**src/rtl/echo_heard_serializer.sv**
```systemverilog
// Purpose : buffer 32-bit heard words in a DEPTH-entry FIFO and emit them LSB-first as bytes.
// Latency : a word accepted in cycle N is popped in N+1 (if idle) and byte 0 appears in N+2.
// Backpr. : heard__RDY drops when the FIFO is full; byte__RDY low freezes the serializer.
//
// Ports:
//   CLK, nRST             clock, asynchronous active-low reset
//   heard__ENA/heard_v    upstream word delivery (only while heard__RDY)
//   heard__RDY            FIFO has room (registered occupancy only)
//   byte__ENA/byte_v      byte transferred this cycle / current byte
//   byte_last             current byte is byte 3 of its word
//   byte__RDY             downstream can accept a byte
//   word_count            words fully emitted, wraps at 2^16
module echo_heard_serializer #(
   parameter int DEPTH = 4
) (
   input  logic        CLK,
   input  logic        nRST,
   input  logic        heard__ENA,
   input  logic [31:0] heard_v,
   output logic        heard__RDY,
   output logic        byte__ENA,
   output logic [7:0]  byte_v,
   output logic        byte_last,
   input  logic        byte__RDY,
   output logic [15:0] word_count
);

   localparam int AW = $clog2(DEPTH);
   localparam logic [AW:0] FULL_OCC = (AW+1)'(DEPTH);

   typedef enum logic {IDLE, SHIFT} state_t;

   state_t        state_q, state_d;
   logic [31:0]   sr_q, sr_d;
   logic [1:0]    idx_q, idx_d;
   logic [15:0]   word_count_q, word_count_d;
   logic [AW-1:0] wr_ptr_q, rd_ptr_q;
   logic [AW:0]   occ_q, occ_d;
   logic [31:0]   mem_q [DEPTH];

   logic fifo_empty;
   logic push;
   logic pop;

   assign fifo_empty = (occ_q == '0);
   // Space is judged from registered occupancy; a same-cycle pop does not open a slot early.
   assign heard__RDY = nRST && (occ_q != FULL_OCC);
   assign push       = heard__ENA && heard__RDY;

   assign byte__ENA  = (state_q == SHIFT) && byte__RDY;
   assign byte_v     = (state_q == SHIFT) ? sr_q[7:0] : 8'h00;
   assign byte_last  = (state_q == SHIFT) && (idx_q == 2'd3);
   assign word_count = word_count_q;

   // Serializer next-state. A pop on the last byte reloads sr directly so words
   // stream back to back without an idle cycle.
   always_comb begin
      state_d      = state_q;
      sr_d         = sr_q;
      idx_d        = idx_q;
      word_count_d = word_count_q;
      pop          = 1'b0;
      case (state_q)
         IDLE: begin
            if (!fifo_empty) begin
               pop     = 1'b1;
               sr_d    = mem_q[rd_ptr_q];
               idx_d   = 2'd0;
               state_d = SHIFT;
            end
         end
         SHIFT: begin
            if (byte__ENA) begin
               if (idx_q != 2'd3) begin
                  sr_d  = {8'h00, sr_q[31:8]};
                  idx_d = idx_q + 2'd1;
               end else begin
                  word_count_d = word_count_q + 16'd1;
                  if (!fifo_empty) begin
                     pop   = 1'b1;
                     sr_d  = mem_q[rd_ptr_q];
                     idx_d = 2'd0;
                  end else begin
                     state_d = IDLE;
                  end
               end
            end
         end
         default: state_d = IDLE;
      endcase
   end

   always_comb begin
      occ_d = occ_q;
      case ({push, pop})
         2'b10:   occ_d = occ_q + (AW+1)'(1);
         2'b01:   occ_d = occ_q - (AW+1)'(1);
         default: occ_d = occ_q;
      endcase
   end

   always_ff @(posedge CLK or negedge nRST) begin
      if (!nRST) begin
         state_q      <= IDLE;
         sr_q         <= '0;
         idx_q        <= '0;
         word_count_q <= '0;
         wr_ptr_q     <= '0;
         rd_ptr_q     <= '0;
         occ_q        <= '0;
      end else begin
         state_q      <= state_d;
         sr_q         <= sr_d;
         idx_q        <= idx_d;
         word_count_q <= word_count_d;
         occ_q        <= occ_d;
         if (push) wr_ptr_q <= wr_ptr_q + AW'(1);
         if (pop)  rd_ptr_q <= rd_ptr_q + AW'(1);
      end
   end

   // Storage needs no reset: occupancy guards every read.
   always_ff @(posedge CLK) begin
      if (push) mem_q[wr_ptr_q] <= heard_v;
   end

endmodule

```
**config.mk**
```make
export PLATFORM = asap7
export DESIGN_NAME = echo_heard_serializer
export DESIGN_NICKNAME = d
export VERILOG_FILES = /design/src/rtl/echo_heard_serializer.sv
export SDC_FILE = /design/constraint.sdc
export NUM_CORES = 1
export LEC_CHECK = 0
export BUFFER_PORTS_ARGS = -buffer_cell BUFx2_ASAP7_75t_R
export CORE_MARGIN = 2.5
export CORE_UTILIZATION = 55
export CORNER = TC
export CTS_BUF_LIST = BUFx16f_ASAP7_75t_R
export DETAILED_ROUTE_END_ITERATION = 16
export HOLD_SLACK_MARGIN = 6.0
export PLACE_DENSITY = 0.88
export SYNTH_ARGS = -nofsm -noshare
export SYNTH_HDL_FRONTEND = slang
export SYNTH_SLANG_ARGS = --single-unit
```
**constraint.sdc**
```tcl
# times in ps, capacitances in fF
create_clock -name CLK -period 305 [get_ports CLK]
set_clock_uncertainty 20 [all_clocks]
set_input_delay 91.5 -clock CLK [delete_from_list [all_inputs] [get_ports CLK]]
set_output_delay 91.5 -clock CLK [all_outputs]
set_load 2 [all_outputs]
```
## Word-level counts from Yosys, hierarchy flattened

Memory sizes are Yosys's and may differ from the RTL's.
Index checks and enable logic that the tools add are counted.
W data, S select, Z words.

| storage, ports and cells | value |
|---|---|
| output and inout bits | 27 |
| memories kept | 1 |
| flip-flop bits (word level) | 58 |
| word-level logic and storage cells | 48 |
| bits in writable memories | 128 |

| cells by class | value |
|---|---|
| add/sub/neg operators | 6 |
| bitwise gates (word level) | 2 |
| reductions and logical operators | 7 |
| muxes and demuxes | 19 |
| eq/ne operators | 6 |

Memories:

| memory | words | bits a word | read ports | clocked after Yosys merged registers in | wr ports | line | text |
|---|---|---|---|---|---|---|---|
| mem_q | 4 | 32 | 1 | 0 | 1 | 39 | `logic [31:0] mem_q [DEPTH];` |

Operators with widths:

| kind | count |
|---|---|
| $mux W32 | 3 |
| $pmux W32 S2 | 1 |
| $add A16 B1 Y16 const B | 1 |
| $mux W8 | 1 |
| $mux W1 | 7 |
| $add A2 B1 Y2 const B | 3 |
| $mux W2 | 3 |
| $pmux W3 S2 | 1 |
| $eq A2 B2 Y1 const B | 2 |
| $logic_and A1 B1 Y1 | 4 |
| $ne A2 B2 Y1 const B | 2 |
| $pmux W1 S2 | 2 |
| $pmux W2 S2 | 1 |
| $add A3 B1 Y3 const B | 1 |
| $logic_not A3 Y1 | 1 |
| $ne A3 B3 Y1 const B | 1 |
| $reduce_and A3 Y1 | 1 |
| $sub A3 B1 Y3 const B | 1 |
| $eq A2 B1 Y1 const B | 1 |
| $not A1 Y1 | 2 |
| $reduce_bool A2 Y1 | 1 |

## Logic depth before layout (Yosys ltp)

Gate-level depths: netlist of the first run.

| logic depth | value |
|---|---|
| depth after elaboration | 7 |
| depth in mapped cells | 8 |

## Least setup slack after synthesis of the first run

Ideal clock, no wire load.

| timing path | value |
|---|---|
| kind | register -> register |
| start point | register word_count_q[2] (netlist: word_count[2]) |
| end point | register word_count_q[15] (netlist: word_count[15]) |
| arrival | 301.8 ps |
| setup time | 26.2 ps |
| setup slack | -43.0 ps |
| cell stages (with the launch flop) | 7 |
| path buffers | 1 |
| cell sequence | DFFASRHQNx1 -> OR4x1 -> OR5x1 -> OR4x1 -> BUFx3 -> OR5x1 -> XNOR2x1 |

| on the way | value |
|---|---|
| cells in the longest elaborated chain, start to end | 1 |

Ends and longest elaborated chain:

| element | line | text |
|---|---|---|
| from (decl) | 36 | `logic [15:0] word_count_q, word_count_d;` |
| from (signal assigned) | 115 | `word_count_q <= word_count_d;` |
| $add A16 B1 Y16 | 78 | `word_count_d = word_count_q + 16'd1;` |

Every way passes these cells.
A chain may end at the register's enable or synchronous reset.

## Worst setup path in the final report of the first run

| timing path | value |
|---|---|
| start point | register word_count_q[3] (netlist: word_count[3]) |
| end point | register word_count_q[9] (netlist: word_count[9]) |

Same word-level chain as after synthesis.

==> flow_summary.rst, run 1 <==
.. list-table::
   :header-rows: 1

   * - Metric
     - Value
   * - Via count of the first global-routing pass
     - 7,447
   * - Worst hold endpoint
     - mem_q[0][23]$_DFFE_PP_
   * - Clock tree sinks
     - 186
   * - Flop and latch count out of synthesis
     - 186
   * - Placed cells
     - 1,130
   * - Total core area
     - 217.3 um^2
   * - Residual antenna-violating net count after detailed routing
     - 0
   * - Share of the clock period used by the worst path after layout
     - 104.5%
   * - Clock root buffer
     - BUFx16f
   * - Primary flip-flop cell chosen by synthesis mapping
     - DFFHQNx1
   * - Result of the run
     - finished, violations left
   * - Worst skew pair latency
     - 71 ps
   * - Final-layout worst hold slack
     - 27.10 ps
   * - Number of vias after detailed routing
     - between 8,000 and 9,000
   * - Number of DRC violations after detailed-routing iteration 0
     - 252
   * - Die Ht
     - approximately 20 um
   * - Worst R2R Setup Slack
     - -14 ps
   * - Post-synthesis cell type count
     - 27
   * - Clock slew seen by the registers of the worst setup and hold paths
     - 15 ps
   * - Via count normalized by instance count
     - 6.910
   * - Endpoint kind of the worst setup timing path
     - register
   * - Worst vdd ir
     - 0.01003 V
   * - First element of the critical path
     - word_count[3]$_DFFE_PN0P_
   * - Leading cell types in the layout, fill and taps excluded
     - AO21x1 (193), NOR2x1 (174), DFFHQNx1 (128)
   * - Portion of the post-synthesis area used by sequential elements
     - 48.29%
   * - HPWL Detailed
     - 1534 um
   * - Maxcap violations
     - 0
   * - Count of input and output buffers
     - 62
   * - Drc violations
     - 0
   * - Finished Cell Area
     - about 140 um^2
   * - Power density over the cells
     - approximately 28,000 nW/um^2
   * - GR M2 Demand/Resource
     - 15.47%
   * - Layout net count
     - between 1,000 and 1,500
   * - Htree depth
     - 4
   * - Number of buffers created by CTS
     - 17
   * - Overall overflow remaining after global route
     - 0
   * - Cell area after placement
     - between 100 and 150 um^2
   * - Type of the worst setup path
     - reg -> reg
   * - Worst hold path startpoint
     - heard_v[23]
   * - Worst R2R Path Depth
     - 6
   * - Global-route wire length before repair
     - between 3000 and 4000 um
   * - Routing usage on M4
     - 2.635%
   * - ANT cells
     - 0
   * - Final critical-path setup slack
     - -13.58 ps
   * - Global-route usage over all layers
     - 6.983%
   * - Initial Util
     - 56.52%
   * - Average instance area after synthesis
     - between 0.1 and 0.15 um^2
   * - Pin count of the biggest net entering global routing
     - 59
   * - Kind of start point of the critical path
     - register
   * - Post-synthesis cell count
     - 924
   * - Synth warn
     - 1
   * - Reg-to-Reg End
     - word_count[9]$_DFFE_PN0P_
   * - Most congested layer reported by global routing
     - M2
   * - Peak fanout along the critical path
     - 6
   * - Post-detailed-routing wire length
     - 2265 um
   * - Worst rel slew slack
     - 38.74%
   * - Class of the most critical hold timing path
     - in -> reg
   * - Crit path time final
     - about 320 ps
   * - Number of core rows
     - 54
   * - Clock tree from TritonCTS
     - done
   * - Number of endpoints with negative hold slack in the final report
     - 0
   * - GR Layer Usage M3
     - 13.93%
   * - Hold Path Stages
     - 2
   * - Final weighted congestion of routability-driven global placement
     - about 0.56
   * - Least-Margin Pin Slew
     - 196.0 ps
   * - Share of async-settable or async-resettable flops after synthesis
     - 31.18%
   * - Deepest clock path buffer count
     - 2
   * - Static power due to leakage
     - 105.6 nW
   * - Cell Area, Synth
     - 122.8 um^2
   * - Commonest non-fill, non-tap cell in the layout
     - AO21x1
   * - Pins over their slew limit
     - 0
   * - Layout Cells excl Fill
     - 1,167
   * - Die area
     - 397.7 um^2
   * - Number of primary I/O pins
     - 63
   * - Area overhead of the layout relative to synthesis
     - 14.93%
   * - First-pass iteration count of the detailed router
     - 4
   * - Violations in the final reports
     - setup timing
   * - Chip Width
     - about 20 um
   * - Fraction of final layout cells with drive strength greater than 1
     - 19.64%
   * - Worst slack, placed
     - -29.85 ps
   * - Count of endpoints failing setup in the final report
     - 12
   * - Routed wirelength normalized by instance count
     - approximately 1.9 um
   * - Max Clk Rate
     - 3139 MHz
   * - Data arrival at the endpoint of the critical path
     - between 300 and 400 ps
   * - Worst flop-to-flop path startpoint
     - word_count[3]$_DFFE_PN0P_
   * - Post-Route Setup TNS
     - -79.85 ps
   * - Worst EP required
     - 333 ps
   * - RSZ-0062 raised after global routing
     - yes
worst max path at each step:
stage                                             to  slack, ps
after floorplan           word_count[15]$_DFFE_PN0P_        -38
after global placement    word_count[15]$_DFFE_PN0P_        -28
after detailed placement  word_count[15]$_DFFE_PN0P_        -30
after CTS                  word_count[9]$_DFFE_PN0P_        -12
after global routing       word_count[9]$_DFFE_PN0P_        -19
final                      word_count[9]$_DFFE_PN0P_        -14
worst max-delay path, cell delays in order (launching register included):
cell and delay [ps]:
DFFASRHQNx1 60, OR4x1 42, OR5x1 51, OR4x1 55, BUFx3 31, NOR2x1 12, XNOR2x2 36
layout make-up:
class                   count  area, um^2
repair buffers            114       10.54
clock buffers              19       6.094
flip-flops and latches    186       59.31
well taps                 108       3.149
clock inverters            11      0.6998
multi-input cells         553       53.63
tie cells                  58       2.537
fillers                  1039       76.14
inverters                 118       5.205
Yosys cell counts, drive strengths merged (2+ instances only):
master     instances  area [um^2]
NOR2             174        15.22
AO32              32        3.732
XOR2               3       0.4811
OAI21              4       0.4666
AND3               6       0.5249
DFFASRHQN         58        21.99
AO22              24        3.149
BUF               66        4.826
INV              118        5.161
AOI21              2       0.2333
DFFHQN           128        37.32
AND2               5       0.4374
NAND2             35        3.062
OR2                3       0.2624
OA211             33        3.849
AO21             193        16.88
XNOR2             17        2.770
OR5                2       0.2333
OR3                7       0.6124
OA21               4       0.4082
OR4                6       0.6124
flip-flops by register name, indices dropped and copies added (netlist names):
register and flops:
sr_q 32, idx_q 2, word_count 16, occ_q 3, rd_ptr_q 2, mem_q 128
wr_ptr_q 2, state_q 1
routing by layer:
metal,routed length (um),up-vias
M1,-,3230
M2,799,4266
M3,1120,504
M4,262,64
M5,82,0
M6,0,0
M7,0,-
cells by family (layout without fill, tap and decap cells):
logic type	Yosys count	after routing	share of synthesized area (%)
compound gates	294	294	23.69
simple gates	239	239	17.20
flops	186	186	48.29
buf+inv	184	262	8.132
xor+xnor	20	20	2.647
other cells	1	58	0.03561
where the power goes:
group | total, mW | switching (mW) | internal (mW)
Combinational | 1.67 | 0.765 | 0.907
Sequential | 1.58 | 0.255 | 1.32
Clock | 0.721 | 0.285 | 0.435
Total | 3.97 | 1.31 | 2.67
stage by stage:
step / power (mW) / util [%]
2_1_floorplan: 2.973 / -
3_3_place_gp: 3.194 / 61.25
3_5_place_dp: 3.224 / 61.25
4_1_cts: 3.974 / 64.88
5_1_grt: 4.102 / 64.96
6_report: 3.972 / 64.96
timing repair:
item	in CTS	in global routing
setup buffers	8	0
setup endpoints to repair	19	31
pin swaps	3	2
hold buffers	0	0
gates resized for setup	19	6
gates cloned	0	0
No activity file was read; power rests on OpenSTA's default activity.
==> run 2: changes to the inputs <==
--- a/config.mk
+++ b/config.mk
@@ -5,6 +5,7 @@
 export SDC_FILE = /design/constraint.sdc
 export NUM_CORES = 1
 export LEC_CHECK = 0
+export ABC_AREA = 1
 export BUFFER_PORTS_ARGS = -buffer_cell BUFx2_ASAP7_75t_R
 export CORE_MARGIN = 2.5
 export CORE_UTILIZATION = 55
==> run 2 against run 1 <==
Compared with the run above: the flow still finishes with violations (setup timing); critical endpoint is now mem_q[2][17]$_DFFE_PP_; register-to-register slack worse by 7 ps; global-route usage down 0.060 points; fmax down 2.1%; flip-flop and latch count unchanged; sequential power up 3%; critical path type unchanged; worst setup slack worse by 6.8 ps; highest routed layer unchanged.
==> flow_summary.rst, run 2 <==
.. list-table::
   :header-rows: 1

   * - Metric
     - Value
   * - Register ranked first by flip-flop count
     - mem_q
   * - Pin count of the biggest net entering global routing
     - 59
   * - Chip Width
     - a little over 20 um
   * - First-pass iteration count of the detailed router
     - 4
   * - Post-detailed-routing wire length
     - between 2000 and 2500 um
   * - Area overhead of the layout relative to synthesis
     - 16.59%
   * - Cell type with the largest total area after synthesis
     - DFFHQNx1
   * - Reg-to-Reg End
     - mem_q[2][17]$_DFFE_PP_
   * - Worst flop-to-flop path startpoint
     - occ_q[0]$_DFFE_PN0P_
   * - Number of primary I/O pins
     - 63
   * - Drc violations
     - 0
   * - Combinational share of power
     - 39.2%
   * - Via count normalized by instance count
     - 7.218
   * - Cell Area, Synth
     - 127.2 um^2
   * - Endpoint kind of the worst setup timing path
     - register
   * - Number of hold-repair buffers added at the cts stage
     - 0
   * - RSZ-0062 raised after global routing
     - yes
   * - Most numerous cell in the Yosys netlist
     - OAI21x1
   * - Htree depth
     - 4
   * - Deepest clock path buffer count
     - 2
   * - First element of the critical path
     - occ_q[0]$_DFFE_PN0P_
   * - Type of the worst setup path
     - reg -> reg
   * - Total core area
     - about 220 um^2
   * - Portion of the post-synthesis area used by sequential elements
     - 46.65%
   * - Die area
     - ~400 um^2
   * - Number of endpoints with negative hold slack in the final report
     - 0
   * - Clock slew seen by the registers of the worst setup and hold paths
     - roughly 13 ps
   * - Clock tree sinks
     - 186
   * - Final critical-path setup slack
     - -20.37 ps
   * - Sum of routed wire segments on M2
     - 847 um
   * - Area contributors post-synth
     - DFFHQNx1 (29%), DFFASRHQNx1 (17%), OAI21x1 (14%), NAND2x1 (10%), AO21x1 (5.6%)
   * - Share of the clock period used by the worst path after layout
     - 106.7%
   * - Residual antenna-violating net count after detailed routing
     - 0
   * - Placed cells
     - 1,059
   * - Data arrival at the endpoint of the critical path
     - between 300 and 400 ps
   * - Worst R2R Path Depth
     - 7
   * - Clock tree from TritonCTS
     - done
   * - Routed wirelength normalized by instance count
     - 2.105 um
   * - Number of DRC violations after detailed-routing iteration 0
     - 204
   * - Number of vias after detailed routing
     - 8,012
   * - Routed wl M4
     - 216 um
   * - Share of async-settable or async-resettable flops after synthesis
     - 31.18%
   * - Number of core rows
     - 55
   * - Worst EP required
     - 335 ps
   * - Clock share of power
     - 19.0%
   * - Post-synthesis cell type count
     - 28
   * - Maxcap violations
     - 0
   * - Result of the run
     - finished, violations left
   * - Count of input and output buffers
     - 62
   * - Global-route usage over all layers
     - under 10%
   * - Fraction of power spent switching nets
     - 36.69%
   * - Count of endpoints failing setup in the final report
     - 25
   * - Worst slack, placed
     - -0.05987 ps
   * - Crit path time final
     - 325.4 ps
   * - Portion of synthesized cell area occupied by the leading cell type
     - 29.35%
   * - Post-synthesis cell count
     - 850
   * - Layout Cells excl Fill
     - around 1,100
   * - HPWL Detailed
     - 1608 um
   * - Die Ht
     - 20.20 um
   * - Clock root buffer
     - BUFx16f
   * - Kind of start point of the critical path
     - register
   * - Part of the total power dissipated in sequential elements
     - a little over two fifths
   * - Initial Util
     - a little under three fifths
   * - Fillers
     - approximately 1,000
   * - Internal power
     - 2.448 mW
   * - Overall overflow remaining after global route
     - 0
   * - Critical path endpoint
     - mem_q[2][17]$_DFFE_PP_
   * - Least-Margin Pin Slew
     - approximately 180 ps
   * - Length of routed M3 wiring
     - approximately 1200 um
   * - Primary flip-flop cell chosen by synthesis mapping
     - DFFHQNx1
   * - Via count of the first global-routing pass
     - 7,504
   * - Flip-flop count of the largest register, all copies and words added
     - 128
   * - Peak fanout along the critical path
     - 39
   * - Max Clk Rate
     - 3073 MHz
   * - Switching power of the nets
     - 1.418 mW
   * - Class of the most critical hold timing path
     - reg -> reg
   * - Synth warn
     - 1
   * - Worst vdd ir
     - between 0.01 and 0.015 V
   * - Top cells by count, synth
     - OAI21x1 (155), NAND2x1 (145), DFFHQNx1 (128)
   * - Fraction of final layout cells with drive strength greater than 1
     - about a quarter
   * - Violations in the final reports
     - setup timing
   * - Number of buffers created by CTS
     - 17
   * - Global-route wire length before repair
     - 3730 um
   * - Overall power consumption
     - 3.866 mW
   * - Commonest non-fill, non-tap cell in the layout
     - OAI21x1
   * - Worst rel slew slack
     - 43.01%
   * - Worst skew pair latency
     - around 63 ps
   * - Average instance area after synthesis
     - ~0.15 um^2
   * - Static power due to leakage
     - 122.8 nW
   * - Flop and latch count out of synthesis
     - 186
   * - ANT cells
     - 0
   * - Pins over their slew limit
     - 0
   * - Worst R2R Setup Slack
     - -20 ps
   * - Leading cell types in the layout, fill and taps excluded
     - OAI21x1 (155), NAND2x1 (139), DFFHQNx1 (128)
   * - Layout net count
     - 1,023
   * - Power density over the cells
     - 26,080 nW/um^2
   * - Final weighted congestion of routability-driven global placement
     - 0.5447
==> run 2: critical path: stages, from the launching register on <==
cell         delay, ps
DFFASRHQNx1         67
NAND2x2             13
BUFx3               22
OA211x2             43
AND3x4              34
BUFx24              29
NAND2x1             34
OAI21x1             15
==> run 2: final cells by class <==
cell class                      count  area, um^2  share of cell area, %
Sequential cell                   186       59.31                  40.01
Timing Repair Buffer              120       12.44                  8.389
Multi-Input combinational cell    576       62.23                  41.97
Clock inverter                     14       1.400                 0.9441
Clock buffer                       18       5.774                  3.895
Inverter                           28       1.356                 0.9146
Tap cell                          110       3.208                  2.164
Tie cell                           58       2.537                  1.711
==> run 2: timing repair <==
action	CTS	global route
endpoints found under the setup margin	11	93
setup buffers	9	11
endpoints found under the hold margin	0	0
pin swaps	4	5
resized for setup	32	19
==> run 2: power groups by stage <==
stage               Combinational [mW]  Clock (mW)  Sequential [mW]
CTS                               1.48       0.739             1.61
global route                      1.59       0.761             1.64
detailed placement                1.42           0             1.63
floorplan                         1.21           0             1.60
finish                            1.51       0.736             1.62
global placement                  1.40           0             1.62
==> run 2: cell families after synthesis <==
group                     share of synthesized area, %
other                                          0.03440
DFF                                              46.65
buffers and inverters                            5.389
xor gates and xnor gates                         2.156
and+or+nand+nor                                  15.35
AOI/OAI and AO/OA                                30.42
==> run 2: layer usage <==
layer | up-vias | global-route usage, % | part of all wire, %
M7 | - | 0 | 0
M6 | 0 | 0 | 0
M5 | 0 | 1.752 | 2.8
M4 | 53 | 2.316 | 9.2
M3 | 418 | 14.37 | 52
M2 | 4454 | 15.15 | 36
M1 | 3087 | - | -
==> run 2: worst min path at each step <==
stage,cells after the start,slack (ps),to,startpoint
finish,1,31,mem_q[3][2]$_DFFE_PP_,mem_q[3][2]$_DFFE_PP_
floorplan,1,29,mem_q[2][31]$_DFFE_PP_,mem_q[2][31]$_DFFE_PP_
detailed placement,1,31,mem_q[3][2]$_DFFE_PP_,mem_q[3][2]$_DFFE_PP_
global placement,1,30,mem_q[3][5]$_DFFE_PP_,mem_q[3][5]$_DFFE_PP_
global route,1,32,mem_q[3][26]$_DFFE_PP_,mem_q[3][26]$_DFFE_PP_
CTS,1,31,mem_q[3][2]$_DFFE_PP_,mem_q[3][2]$_DFFE_PP_
==> run 2: per-stage QoR <==
stage | TNS [ps] | hold WS [ps] | area, um^2 | utilization (%)
detailed placement | -0.05987 | 31.01 | 137.1 | 61.04
CTS | -101.2 | 30.99 | 146.2 | 65.12
floorplan | 0 | 29.35 | 129.6 | -
finish | -251.3 | 30.86 | 148.2 | 66.03
global route | -389.7 | 31.90 | 148.2 | 66.03
global placement | 0 | 30.49 | 137.1 | 61.04
==> run 3: changes to the inputs <==
--- a/config.mk
+++ b/config.mk
@@ -12,6 +12,7 @@
 export CORNER = TC
 export CTS_BUF_LIST = BUFx16f_ASAP7_75t_R
 export DETAILED_ROUTE_END_ITERATION = 16
+export GPL_TIMING_DRIVEN = 0
 export HOLD_SLACK_MARGIN = 6.0
 export PLACE_DENSITY = 0.88
 export SYNTH_ARGS = -nofsm -noshare
==> run 3 against run 2 <==
Compared with the run above: the run still ends with setup timing unresolved; cell area is 4.0% higher; non-clock buffer count is 46 higher; hold slack worse by 23 ps; power is 1.2% higher; sequential power hardly changed; cell count is 4.1% higher; core utilization is 2.6 points higher; clock-buffer cell count is 1 lower; worst setup slack better by 8.4 ps.
==> flow_summary.rst, run 3 (synthesized netlist as in run 2, its figures left out) <==
.. list-table::
   :header-rows: 1

   * - Metric
     - Value
   * - Crit path time final
     - 317.0 ps
   * - Total area of multi-input combinational cells
     - 62.04 um^2
   * - Worst R2R Setup Slack
     - 2 ps
   * - Worst EP required
     - roughly 190 ps
   * - Clock root buffer
     - BUFx16f
   * - Layout net count
     - 1,069
   * - Result of the run
     - finished, violations left
   * - First-pass iteration count of the detailed router
     - 4
   * - Data arrival at the endpoint of the critical path
     - 205 ps
   * - Type of the worst setup path
     - reg -> out
   * - Chip Width
     - 20.20 um
   * - Layout Cells excl Fill
     - between 1,000 and 1,500
   * - Number of buffers created by CTS
     - 17
   * - Clock slew seen by the registers of the worst setup and hold paths
     - between 10 and 15 ps
   * - Commonest non-fill, non-tap cell in the layout
     - OAI21x1
   * - Share of the clock period used by the worst path after layout
     - 103.9%
   * - Fillers
     - between 1,000 and 1,500
   * - Static power due to leakage
     - 136.1 nW
   * - Residual antenna-violating net count after detailed routing
     - 0
   * - Area used by sequential logic in the layout
     - 59.31 um^2
   * - Drc violations
     - 0
   * - Count of input and output buffers
     - 62
   * - Peak fanout along the critical path
     - 3
   * - Cell area after placement
     - 137.4 um^2
   * - Area overhead of the layout relative to synthesis
     - 21.24%
   * - Finished Cell Area
     - around 150 um^2
   * - Via count normalized by instance count
     - 7.393
   * - Leading cell types in the layout, fill and taps excluded
     - OAI21x1 (155), NAND2x1 (132), DFFHQNx1 (128)
   * - RSZ-0062 raised after global routing
     - yes
   * - Worst rel slew slack
     - 77.16%
   * - Worst flop-to-flop path startpoint
     - state_q$_DFF_PN0_
   * - Number of core rows
     - 55
   * - Post-Route Setup TNS
     - -72.93 ps
   * - Number of endpoints with negative hold slack in the final report
     - 0
   * - Fraction of final layout cells with drive strength greater than 1
     - approximately 27%
   * - Worst slack, placed
     - -165.7 ps
   * - Max Clk Rate
     - ~3200 MHz
   * - Via count of the first global-routing pass
     - 7,612
   * - Worst vdd ir
     - 0.01055 V
   * - Number of vias after detailed routing
     - 8,546
   * - Total core area
     - around 220 um^2
   * - Die Ht
     - 20.20 um
   * - Clock tree from TritonCTS
     - done
   * - Final weighted congestion of routability-driven global placement
     - 0.5712
   * - Violations in the final reports
     - setup timing
   * - Count of endpoints failing setup in the final report
     - 11
   * - ANT cells
     - 0
   * - Reg-to-Reg End
     - occ_q[1]$_DFFE_PN0P_
   * - Number of DRC violations after detailed-routing iteration 0
     - approximately 240
   * - Number of primary I/O pins
     - 63
   * - Kind of start point of the critical path
     - register
   * - Die area
     - 408.2 um^2
   * - Endpoint kind of the worst setup timing path
     - output port
   * - Worst R2R Path Depth
     - 9
   * - Placed cells
     - 1,079
   * - Clock tree sinks
     - 186
   * - Pins over their slew limit
     - 0
   * - Register ranked first by flip-flop count
     - mem_q
   * - HPWL Detailed
     - between 1500 and 2000 um
   * - Post-detailed-routing wire length
     - 2715 um
   * - Class of the most critical hold timing path
     - in -> async
   * - Htree depth
     - 4
   * - Initial Util
     - 56.63%
   * - Overall overflow remaining after global route
     - 0
   * - Global-route usage over all layers
     - 7.458%
   * - Deepest clock path buffer count
     - 2
   * - Least-Margin Pin Slew
     - 73.07 ps
   * - Final critical-path setup slack
     - -11.95 ps
   * - Global-route wire length before repair
     - 3992 um
   * - Maxcap violations
     - 0
   * - Power density over the cells
     - ~25,000 nW/um^2
   * - Flip-flop count of the largest register, all copies and words added
     - 128
   * - Routed wirelength normalized by instance count
     - 2.349 um
   * - Pin count of the biggest net entering global routing
     - 61
   * - Worst skew pair latency
     - 61 ps
run 3: stage by stage:
stage | total power, mW | hold slack, ps | utilization, %
2_1_floorplan | 2.809 | 29.35 | -
3_3_place_gp | 3.025 | 30.24 | 61.18
3_5_place_dp | 3.052 | 30.88 | 61.18
4_1_cts | 3.810 | 14.03 | 65.27
5_1_grt | 4.023 | 5.685 | 68.66
6_report | 3.913 | 7.623 | 68.66
run 3: worst max-delay path, stage by stage (launching register included):
cell         delay (ps)
DFFASRHQNx1          71
BUFx3                28
INVx2                 9
AND2x2               21
BUFx6f               16
run 3: where the power goes:
part / internal, mW / switching, mW / leakage (nW)
clock: 0.403 / 0.312 / 10.1
combinational: 0.731 / 0.852 / 86.3
sequential: 1.32 / 0.291 / 39.7
run 3: area by class of cell:
| cell class | count | share of cell area (%) |
|---|---|---|
| tie | 58 | 1.646 |
| clock inverter | 15 | 1.078 |
| multi-input combinational | 576 | 40.24 |
| tap | 110 | 2.081 |
| buffer | 58 | 5.542 |
| clock buffer | 17 | 3.537 |
| inverter | 28 | 0.8607 |
| timing repair buffer | 108 | 6.536 |
| sequential | 186 | 38.48 |
run 3: how the worst max path moves through the flow:
stage          depth (start not counted)                      to  slack (ps)                 start
6_report                               4               byte_last         -12     state_q$_DFF_PN0_
5_1_grt                                4               byte_last         -18     state_q$_DFF_PN0_
4_1_cts                                3               byte_v[1]          -9     state_q$_DFF_PN0_
3_5_place_dp                           7   mem_q[1][6]$_DFFE_PP_        -166                  nRST
3_3_place_gp                           7  mem_q[1][30]$_DFFE_PP_        -162                  nRST
2_1_floorplan                          8  mem_q[1][13]$_DFFE_PP_           6  occ_q[0]$_DFFE_PN0P_
run 3: timing repair:
item | CTS | global route
setup buffers | 15 | 14
hold endpoints to repair | 0 | 9
hold buffers | 0 | 7
gates cloned | 0 | 10
pin swaps | 8 | 4
resized for setup | 34 | 95
endpoints found under the setup margin | 164 | 167
run 3: metal layers:
layer  GRT usage [%]  vias to the layer above  share of wire, %  routed length [um]
M1                 -                     3180                 -                   -
M2             17.40                     4784                36                 978
M3             15.07                      522                51                1378
M4             1.689                       60                10                 279
M5             2.034                        0               2.9                  78
M6                 0                        0                 0                   0
M7                 0                        -                 0                   0
